### src/rtl/enc_pkg.sv
// Shared encoder/decoder definitions: default widths, the no-one-hot code and a
// lowest-set-bit helper used by the one-hot to binary decoder.
package enc_pkg;

  localparam int unsigned ENC_OH_WIDTH  = 15;
  localparam int unsigned ENC_BIN_WIDTH = 4;

  localparam logic [ENC_BIN_WIDTH-1:0] ENC_NO_ONEHOT = 4'hF;

  typedef struct packed {
    logic [ENC_BIN_WIDTH-1:0] idx;
    logic                     zero;
    logic                     multi;
  } enc_dec_t;

  // Index of the lowest set bit; ENC_NO_ONEHOT when no bit is set.
  function automatic enc_dec_t onehot_lowest_idx(input logic [ENC_OH_WIDTH-1:0] vec);
    enc_dec_t res;
    logic     found;
    res.idx   = ENC_NO_ONEHOT;
    res.zero  = (vec == '0);
    res.multi = 1'b0;
    found     = 1'b0;
    for (int k = 0; k < int'(ENC_OH_WIDTH); k++) begin
      if (vec[k]) begin
        if (found) begin
          res.multi = 1'b1;
        end else begin
          res.idx = ENC_BIN_WIDTH'(k);
        end
        found = 1'b1;
      end
    end
    return res;
  endfunction

endpackage

### src/rtl/enc_onehot2bin_core.sv
// Purely combinational one-hot decode: lowest-bit index plus zero and multi-hot flags.
module enc_onehot2bin_core
  import enc_pkg::*;
(
  input  logic [ENC_OH_WIDTH-1:0]  oh,
  output logic [ENC_BIN_WIDTH-1:0] idx,
  output logic                     zero,
  output logic                     multi
);

  enc_dec_t dec;

  assign dec   = onehot_lowest_idx(oh);
  assign idx   = dec.idx;
  assign zero  = dec.zero;
  assign multi = dec.multi;

endmodule

### src/rtl/enc_onehot2bin.sv
// Registered one-hot to binary decoder with valid/ready on both sides, illegal-code
// flag and a saturating error counter.
module enc_onehot2bin
  import enc_pkg::*;
#(
  parameter int unsigned OH_WIDTH  = ENC_OH_WIDTH,
  parameter int unsigned BIN_WIDTH = ENC_BIN_WIDTH,
  parameter int unsigned CNT_WIDTH = 8
) (
  input  logic                 clk,
  input  logic                 rst,
  input  logic                 in_valid,
  output logic                 in_ready,
  input  logic [OH_WIDTH-1:0]  in,
  output logic                 out_valid,
  input  logic                 out_ready,
  output logic [BIN_WIDTH-1:0] out,
  output logic                 out_err,
  output logic [CNT_WIDTH-1:0] err_cnt,
  input  logic                 err_clr
);

  logic [BIN_WIDTH-1:0] dec_idx;
  logic                 dec_zero;
  logic                 dec_multi;
  logic                 dec_err;
  logic                 accept;

  logic                 valid_q;
  logic [BIN_WIDTH-1:0] out_q;
  logic                 err_q;
  logic [CNT_WIDTH-1:0] cnt_q, cnt_d;

  enc_onehot2bin_core u_core (
    .oh    (in),
    .idx   (dec_idx),
    .zero  (dec_zero),
    .multi (dec_multi)
  );

  assign dec_err  = dec_zero | dec_multi;
  // 1-deep skid-free stage: a draining output frees the register in the same cycle.
  assign in_ready = !valid_q || out_ready;
  assign accept   = in_valid && in_ready;

  always_ff @(posedge clk) begin
    if (rst) begin
      valid_q <= 1'b0;
      out_q   <= '0;
      err_q   <= 1'b0;
    end else if (accept) begin
      valid_q <= 1'b1;
      out_q   <= dec_idx;
      err_q   <= dec_err;
    end else if (out_ready) begin
      valid_q <= 1'b0;
    end
  end

  // Clear beats a same-cycle error; saturate instead of wrapping.
  always_comb begin
    cnt_d = cnt_q;
    if (err_clr) begin
      cnt_d = '0;
    end else if (accept && dec_err && !(&cnt_q)) begin
      cnt_d = cnt_q + 1'b1;
    end
  end

  always_ff @(posedge clk) begin
    if (rst) begin
      cnt_q <= '0;
    end else begin
      cnt_q <= cnt_d;
    end
  end

  assign out_valid = valid_q;
  assign out       = out_q;
  assign out_err   = err_q;
  assign err_cnt   = cnt_q;

endmodule
### config.mk
export PLATFORM = asap7
export DESIGN_NAME = enc_onehot2bin
export DESIGN_NICKNAME = d
export VERILOG_FILES = /design/src/rtl/enc_pkg.sv /design/src/rtl/enc_onehot2bin_core.sv /design/src/rtl/enc_onehot2bin.sv
export SDC_FILE = /design/constraint.sdc
export NUM_CORES = 1
export LEC_CHECK = 0
export ABC_AREA = 0
export BUFFER_PORTS_ARGS = -buffer_cell BUFx2_ASAP7_75t_R
export CORE_MARGIN = 1.5
export CORE_UTILIZATION = 47
export CORNER = BC
export DETAILED_ROUTE_END_ITERATION = 16
export PLACE_DENSITY = 0.77
export SLEW_MARGIN = 0
export SYNTH_ARGS = -nofsm -noshare
export SYNTH_HDL_FRONTEND = slang
export SYNTH_SLANG_ARGS = --single-unit
export TNS_END_PERCENT = 50
### constraint.sdc
# times in ps, capacitances in fF
create_clock -name clk -period 210 [get_ports clk]
set_input_delay 31.5 -clock clk [delete_from_list [all_inputs] [get_ports clk]]
set_output_delay 31.5 -clock clk [all_outputs]
set_load 3 [all_outputs]
### Word-level counts from Yosys, hierarchy flattened

Cells that the tools add are included.

| storage, ports and cells | value |
|---|---|
| flip-flop bits (word level) | 14 |
| bits of input ports | 20 |
| logic and storage cells | 89 |

| operators by class | value |
|---|---|
| add/subtract/negate cells | 1 |
| muxes and demuxes | 73 |
| bitwise operators | 1 |
| reductions and logical operators | 10 |

Operators with widths:

| cell | number |
|---|---|
| 2-to-1 mux 4 bit | 29 |
| 2-to-1 mux 1 bit | 44 |
| logical NOT 15 bit | 1 |
| adder 8 x 1 -> 8 bit, second input constant | 1 |
| AND reduction 8 bit | 1 |
| logical AND 1 bit | 3 |
| logical NOT 1 bit | 2 |
| nonzero test 2 bit | 1 |
| OR reduction 2 bit | 1 |
| logical OR 1 bit | 1 |
| OR 1 bit | 1 |

### Depth between registers and ports, before layout

Gate-level depths: netlist (run 1).

| logic depth | value |
|---|---|
| word-level depth | 32 |
| gate-level depth with buffers | 8 |
| depth with buffers taken out | 7 |

### Hierarchy

A second synthesis (run 1) with hierarchy kept.

| second synthesis, totals | value |
|---|---|
| cells, all modules | 123 |
| area total of the unflattened synthesis | 13.938 um2 |

Modules (own cells, without submodules):

| module | instances | cells an instance | area an instance (um2) |
|---|---|---|---|
| enc_onehot2bin | 1 | 76 | 9.521 |
| enc_onehot2bin_core | 1 | 47 | 4.418 |

### Least setup slack after synthesis (run 1)

No wires, ideal clock.

| path | value |
|---|---|
| path type | in2reg |
| start point | input in[7] |
| end point | register cnt_q[6], in the netlist err_cnt[6] |
| library setup time | 15.2 ps |
| arrival | 213.0 ps |
| required time | 194.8 ps |
| setup slack | -18.2 ps |
| stages | 8 |
| path through | OR4x1 BUFx2 OR5x1 OA211x2 OR3x1 NAND2x2 OR4x1 AND3x2 |

| on the way | value |
|---|---|
| longest elaborated chain between the ends | 18 |
| elaborated cells on any way between the ends | 26 |

Ends and longest elaborated chain:

| element | RTL line | source |
|---|---|---|
| start, declared | enc_onehot2bin.sv:14 | `input logic [OH_WIDTH-1:0] in,` |
| 2-to-1 mux 1 bit | enc_pkg.sv:25 | `if (vec[k]) begin` |
| 2-to-1 mux 1 bit | enc_pkg.sv:26 | `if (found) begin` |
| 2-to-1 mux 1 bit | enc_pkg.sv:25 |  |
| 2-to-1 mux 1 bit | enc_pkg.sv:26 |  |
| 2-to-1 mux 1 bit | enc_pkg.sv:25 |  |
| 2-to-1 mux 1 bit | enc_pkg.sv:26 |  |
| 2-to-1 mux 1 bit | enc_pkg.sv:25 |  |
| 2-to-1 mux 1 bit | enc_pkg.sv:26 |  |
| 2-to-1 mux 1 bit | enc_pkg.sv:25 |  |
| 2-to-1 mux 1 bit | enc_pkg.sv:26 |  |
| 2-to-1 mux 1 bit | enc_pkg.sv:25 |  |
| 2-to-1 mux 1 bit | enc_pkg.sv:26 |  |
| 2-to-1 mux 1 bit | enc_pkg.sv:25 |  |
| 2-to-1 mux 1 bit | enc_pkg.sv:26 |  |
| 2-to-1 mux 1 bit | enc_pkg.sv:25 |  |
| OR 1 bit (*) | enc_onehot2bin.sv:41 | `assign dec_err = dec_zero \| dec_multi;` |
| logical AND 1 bit (*) (2 in series) | enc_onehot2bin.sv:65 | `end else if (accept && dec_err && !(&cnt_q)) begin` |
| end signal, assigned | enc_onehot2bin.sv:74 | `cnt_q <= cnt_d;` |
| end, declared | enc_onehot2bin.sv:32 | `logic [CNT_WIDTH-1:0] cnt_q, cnt_d;` |

Every way passes the cells marked *; elsewhere a longest branch is shown, timed or not.
A chain may end at the register's enable or synchronous reset.

### Final worst setup path (run 1)

| path | value |
|---|---|
| start point | input in[0] |
| end point | register cnt_q[4], in the netlist err_cnt[4] |

| on the way | value |
|---|---|
| longest elaborated chain between the ends | 32 |
| elaborated cells on any way between the ends | 46 |

Ends and longest elaborated chain:

| element | RTL line |
|---|---|
| 2-to-1 mux 1 bit | enc_pkg.sv:25 |
| 2-to-1 mux 1 bit | enc_pkg.sv:26 |
| 2-to-1 mux 1 bit | enc_pkg.sv:25 |
| 2-to-1 mux 1 bit | enc_pkg.sv:26 |
| 2-to-1 mux 1 bit | enc_pkg.sv:25 |
| 2-to-1 mux 1 bit | enc_pkg.sv:26 |
| 2-to-1 mux 1 bit | enc_pkg.sv:25 |
| 2-to-1 mux 1 bit | enc_pkg.sv:26 |
| (+15 left out) | - |
| 2-to-1 mux 1 bit | enc_pkg.sv:26 |
| 2-to-1 mux 1 bit | enc_pkg.sv:25 |
| 2-to-1 mux 1 bit | enc_pkg.sv:26 |
| 2-to-1 mux 1 bit | enc_pkg.sv:25 |
| 2-to-1 mux 1 bit | enc_pkg.sv:26 |
| 2-to-1 mux 1 bit | enc_pkg.sv:25 |
| OR 1 bit (*) | enc_onehot2bin.sv:41 |
| logical AND 1 bit (*) (2 in series) | enc_onehot2bin.sv:65 |

Marks and branches as above.

==> flow_summary_export.csv, run 1 <==
group,metric,value,unit
power_and_ir_drop,power.density,10990,mW/mm^2
worst_setup_path,timing.rr.start,"err_cnt[1]",
routing,drc,0,
die,pin_count,35,
worst_setup_path,worstSetupStartpoint,"in[0]",
routing,wl_m4,28,um
placement,post-place-ws,-37.70,ps
routing,drtIter0Drc,19,
placement,placed_area,19.93,um^2
global_route,grt_pass1_vias,1318,
routing,dr.pass1.iters,2,
min_path,hold_path.class,"input port to flip-flop",
die,rows,20,
final_layout,drive_gt1_share,49.46,%
clock_tree,cts_setup_buffers,0,
placement,place_congestion,0.5198,
clock_tree,cts_root_buf,"BUFx2",
final_layout,n_fill_cell,177,
synthesis,ys_ff_latch,14,
sta,fmax,4.825,GHz
worst_setup_path,endpoint_kind,"flip-flop",
sta,fin_skew,2.558,ps
synthesis,synth_nets,150,
final_layout,fin_cells,224,
routing,vias,1333,
sta,finalHoldViolations,0,
job,cap_violations,0,
worst_setup_path,endpoint,"err_cnt[4]",
clock_tree,cts_buffers,3,
synthesis,ys_seq_area_share,27.56,%
final_layout,multiInputGateArea,9.156,um^2
final_layout,finish.instance_area,20.16,um^2
routing,wl,332,um
outcome,status,"finished clean",
sta,period_share,98.70,%
die,die-area,74.20,um^2
routing,wl_per_cell,1.482,um
routing,viasPerCell,5.951,
sta,setup_ws,2.740,ps
worst_setup_path,critPathLaunchType,"input port",
clock_tree,htree_levels,1,
die,die_h,8.614,um
sta,whs,7.448,ps
placement,io_buffers,34,
routing,wl_m3,168,um
worst_setup_path,r2r_end,"err_cnt[4]",
sta,worst_pin_slew,37.20,ps
global_route,gr-usage-all-layers,5.548,%
routing,routedLengthm2,109,um
synthesis,synth_area_per_cell,0.1139,um^2
synthesis,netlist_area,14.81,um^2
worst_setup_path,critPathKind,"input port to flip-flop",
clock_tree,clk_latency,31,ps
power_and_ir_drop,worst_ir_drop_vdd,6.778,mV
final_layout,nets,206,
synthesis,yosys_warnings,1,
worst_setup_path,crit_path_max_fanout,7,
placement,dp_hpwl,285.5,um
placement,placed_cells,221,
sta,timing.setup.tns,0,ps
sta,slew_headroom,88.38,%
routing,highest_layer,"M5",
worst_setup_path,r2r_setup_slack,6,ps
sta,slew_violations,0,
clock_tree,hold_buffers,0,
sta,rsz0062_at_grt,"false",
global_route,grt_max_degree,8,
synthesis,post_synth_inst_count,130,
routing,detail-route-antenna-nets,0,
die,initial_core_util,49.32,%
global_route,grt_pass1_wl,552,um
final_layout,diodes,0,
die,core,30.03,um^2
power_and_ir_drop,power_leakage,12.51,nW
clock_tree,clk_pin_slew,17,ps
final_layout,seq_area,4.082,um^2
global_route,grt_overflow,0,
worst_setup_path,crit_arrival,232,ps
worst_setup_path,reg2regPathDepth,7,
clock_tree,clock-sinks,14,
clock_tree,cts_tree,"built",
sta,fin_crit,207.3,ps
worst_setup_path,cp.required,234,ps
final_layout,syn_to_final_growth,36.12,%
synthesis,synth.distinct_cells,28,
sta,setup_violations,0,
clock_tree,clockBufferDepth,2,
die,dieWidth,8.614,um
==> logic make-up (layout without fill, tap and decap cells) <==
| kind of cell | after synthesis | after routing | share of synthesized area (%) |
|---|---|---|---|
| buffers and inverters | 32 | 86 | 10.73 |
| AO/OA/AOI/OAI | 34 | 34 | 27.46 |
| flip-flops | 14 | 14 | 27.56 |
| AND/OR/NAND/NOR | 47 | 47 | 31.00 |
| adder cells (fa/ha/maj) | 1 | 1 | 0.8858 |
| XOR/XNOR | 2 | 2 | 2.362 |
==> power breakdown <==
part           internal (mW)  switching [mW]  total [mW]
combinational         0.0333          0.0313      0.0646
sequential             0.104         0.00178       0.106
clock                 0.0194          0.0320      0.0514
total                  0.157          0.0651       0.222
==> cell type report <==
type | count | area share (%)
multi-input combinational | 84 | 45.41
sequential | 14 | 20.25
inverter | 28 | 6.074
timing repair buffer | 55 | 21.40
tap | 40 | 5.785
clock buffer | 3 | 1.085
==> cells in the mapped netlist <==
library cell / n / area (um^2)
AOI211x1: 2 / 0.3499
NAND2x2: 1 / 0.1458
AOI21x1: 3 / 0.3499
AO211x2: 1 / 0.2333
AO21x1: 6 / 0.5249
BUFx2: 3 / 0.2187
AO221x1: 1 / 0.1458
XNOR2x1: 2 / 0.3499
INVx1: 28 / 1.225
OR5x1: 4 / 0.4666
OA211x2: 6 / 0.6998
OAI21x1: 3 / 0.3499
NOR3x1: 2 / 0.3208
MAJx2: 1 / 0.1312
AO22x1: 2 / 0.2624
AND3x2: 4 / 0.4082
NOR2x1: 3 / 0.2624
BUFx6f: 1 / 0.1458
AND2x2: 4 / 0.3499
NAND2x1: 2 / 0.1750
OA21x2: 8 / 0.8165
OA31x2: 1 / 0.2187
AND3x1: 4 / 0.3499
AO32x1: 1 / 0.1166
OR3x1: 10 / 0.8748
OR4x1: 7 / 0.7144
OR2x2: 6 / 0.5249
DFFHQNx1: 14 / 4.082
==> worst min-delay path by stage <==
stage,start,end,slack (ps),depth (start not counted)
floorplan,err_clr,err_cnt[7],27,1
global placement,out[1],out[1],40,1
detailed placement,out[1],out[1],41,1
CTS,err_clr,err_cnt[7],7,2
global route,err_clr,err_cnt[7],6,2
finish,err_clr,err_cnt[7],7,2
==> critical path: stages <==
cell	delay (ps)
BUFx2	15
OR4x2	40
BUFx3	21
NOR3x1	12
OA211x2	23
OA31x2	27
AND3x2	27
AND3x1	19
OA21x2	15
==> per-layer routing <==
metal / up-vias / track usage (%)
M1: 561 / -
M2: 677 / 9.957
M3: 70 / 11.59
M4: 25 / 1.893
M5: 0 / 3.626
M6: 0 / 0
M7: - / 0
==> cells in the final DEF, fill, tap and decap left out <==
master	synthesis	final
BUFx2	3	37
INVx1	28	28
BUFx3	0	21
DFFHQNx1	14	14
OR3x1	10	10
OA21x2	8	8
OR2x2	6	6
OR4x1	7	6
OA211x2	6	6
AO21x1	6	6
OR5x1	4	4
AND2x2	4	4
AND3x1	4	4
AND3x2	4	4
NOR2x1	3	3
AOI21x1	3	3
OAI21x1	3	3
NOR3x1	2	2
AO22x1	2	2
XNOR2x1	2	2
NAND2x1	2	2
AOI211x1	2	2
OR4x2	0	1
AO211x2	1	1
AO221x1	1	1
MAJx2	1	1
NAND2x2	1	1
OA31x2	1	1
AO32x1	1	1
==> repair_timing <==
action / in CTS / in global routing
setup endpoints to repair: 0 / 2
resized for setup: 0 / 1
hold endpoints to repair: 0 / 0
==> state kept, by name, indices dropped and copies added, names as in the netlist <==
| name | count |
|---|---|
| err_cnt | 8 |
| out | 4 |
| out_err | 1 |
| out_valid | 1 |
==> through the flow <==
stage               power [mW]  util [%]
global route            0.2282     67.14
detailed placement      0.1739     66.36
global placement        0.1730     66.36
floorplan               0.1447         -
finish                  0.2216     67.14
CTS                     0.2212     67.09
(Power assumes the default switching activity.)
==> run 2, diff against run 1 <==
--- a/config.mk
+++ b/config.mk
@@ -12,6 +12,7 @@
 export CORNER = BC
 export DETAILED_ROUTE_END_ITERATION = 16
 export PLACE_DENSITY = 0.77
+export RECOVER_POWER = 25
 export SLEW_MARGIN = 0
 export SYNTH_ARGS = -nofsm -noshare
 export SYNTH_HDL_FRONTEND = slang
==> run 2 against run 1 <==
Against the previous run:
- clock skew about the same
- core utilization barely moved
- global-route usage stayed put
- via count is essentially flat
- first-iteration DRC count stayed put
- clock power hardly changed
- register-to-register slack is essentially flat
- largest cell class unchanged
- highest routed layer unchanged
==> flow_summary_export.csv, run 2 (synthesized netlist as in run 1, its figures left out) <==
group,metric,value,unit
outcome,status,"finished clean",
die,rows,20,
power_and_ir_drop,worst_ir_drop_vdd,6.775,mV
clock_tree,clk_pin_slew,17,ps
die,pin_count,35,
sta,rsz0062_at_grt,"false",
global_route,grt_max_degree,8,
sta,finalHoldViolations,0,
routing,drtIter0Drc,19,
power_and_ir_drop,p_sw_share,29.39,%
power_and_ir_drop,power_leakage,12.48,nW
sta,timing.setup.tns,0,ps
final_layout,final_common_cell,"BUFx2",
final_layout,nets,206,
worst_setup_path,crit_path_max_fanout,7,
sta,worst_pin_slew,37.20,ps
job,cap_violations,0,
routing,viasPerCell,5.946,
final_layout,largest_reg_flops,8,
final_layout,multiInputGateArea,9.156,um^2
final_layout,diodes,0,
power_and_ir_drop,internal_power,0.1564,mW
worst_setup_path,cp.required,234,ps
die,die_h,8.614,um
worst_setup_path,critPathKind,"input port to flip-flop",
clock_tree,clock-sinks,14,
power_and_ir_drop,p_clk_share,23.2,%
die,die-area,74.20,um^2
routing,drc,0,
worst_setup_path,critPathLaunchType,"input port",
placement,post-place-ws,-37.70,ps
die,initial_core_util,49.32,%
clock_tree,clk_latency,31,ps
clock_tree,cts_setup_buffers,0,
min_path,hold_path.class,"input port to flip-flop",
sta,setup_violations,0,
die,dieWidth,8.614,um
power_and_ir_drop,power,0.2215,mW
global_route,grt_overflow,0,
clock_tree,cts_buffers,3,
routing,detail-route-antenna-nets,0,
clock_tree,cts_tree,"built",
sta,period_share,98.72,%
clock_tree,clockBufferDepth,2,
sta,fin_crit,207.3,ps
die,core,30.03,um^2
placement,place_congestion,0.5198,
final_layout,n_fill_cell,176,
placement,io_buffers,34,
worst_setup_path,r2r_setup_slack,6,ps
final_layout,drive_gt1_share,49.46,%
routing,wl_per_cell,1.487,um
power_and_ir_drop,power_frac_comb,29.1,%
power_and_ir_drop,power.density,10990,mW/mm^2
sta,fmax,4.824,GHz
power_and_ir_drop,seq_power_share,47.7,%
global_route,gr-usage-all-layers,5.548,%
worst_setup_path,timing.rr.start,"err_cnt[1]",
clock_tree,htree_levels,1,
sta,setup_ws,2.683,ps
final_layout,syn_to_final_growth,36.03,%
global_route,grt_pass1_vias,1318,
final_layout,finalCoreUtilization,67.09,%
routing,routedLengthm2,109,um
worst_setup_path,crit_arrival,232,ps
worst_setup_path,reg2regPathDepth,7,
final_layout,seq_area,4.082,um^2
sta,slew_headroom,88.38,%
min_path,whs_path_depth,2,
routing,vias,1332,
power_and_ir_drop,power_switching,0.06510,mW
sta,fin_skew,2.531,ps
routing,dr.pass1.iters,2,
min_path,whs_endpoint,"err_cnt[7]",
routing,wl_m3,168,um
sta,whs,7.408,ps
placement,dp_hpwl,285.5,um
worst_setup_path,endpoint_kind,"flip-flop",
min_path,min_from,"err_clr",
final_layout,final_cell_mix,"BUFx2, INVx1, BUFx3",
sta,slew_violations,0,
clock_tree,cts_root_buf,"BUFx2",
global_route,grt_pass1_wl,552,um
routing,wl_m4,28,um
worst_setup_path,r2r_end,"err_cnt[4]",
routing,wl,333,um
## run 2: power groups by stage
stage	Combinational [mW]	Sequential, mW	Clock, mW
5_1_grt	0.0673	0.106	0.0550
2_1_floorplan	0.0356	0.109	0
6_report	0.0644	0.106	0.0515
4_1_cts	0.0648	0.106	0.0507
3_5_place_dp	0.0646	0.109	0
3_3_place_gp	0.0638	0.109	0
## run 2: layout make-up
cell class | instances | area share [%]
multi-input cells | 84 | 45.44
repair buffers | 55 | 21.35
flip-flops and latches | 14 | 20.26
clock buffers | 3 | 1.085
well taps | 40 | 5.789
inverters | 28 | 6.078
## run 2: repair_timing
item	4_1_cts	5_1_grt
hold buffers	0	0
endpoints found under the setup margin	0	2
gates resized for setup	0	1
## run 2: how the worst max path moves through the flow
stage           from          to  slack (ps)  cells after the start
6_report       in[0]  err_cnt[4]           3                      9
5_1_grt        in[0]  err_cnt[4]         0.8                      9
4_1_cts        in[0]  err_cnt[4]           1                      9
3_5_place_dp   in[0]  err_cnt[4]         -38                      9
3_3_place_gp   in[0]  err_cnt[4]         -35                      9
2_1_floorplan  in[7]  err_cnt[6]         -16                      8
## run 2: metrics by stage
stage / instances / cell area, um^2
final: 224 / 20.15
after global routing: 224 / 20.15
after CTS: 224 / 20.15
after detailed placement: 221 / 19.93
after global placement: 221 / 19.93
after floorplan: 130 / 14.83
## run 2: critical path, stage by stage
cell     delay (ps)
BUFx2            15
OR4x2            40
BUFx3            21
NOR3x1           12
OA211x2          23
OA31x2           27
AND3x2           27
AND3x1           19
OA21x2           15
## run 2: metal layers
metal	share of wire (%)	vias to the layer above	track usage, %
M3	50	70	11.59
M7	0	-	0
M4	8.4	25	1.893
M6	0	0	0
M2	33	676	9.957
M5	8.1	0	3.626
M1	-	561	-
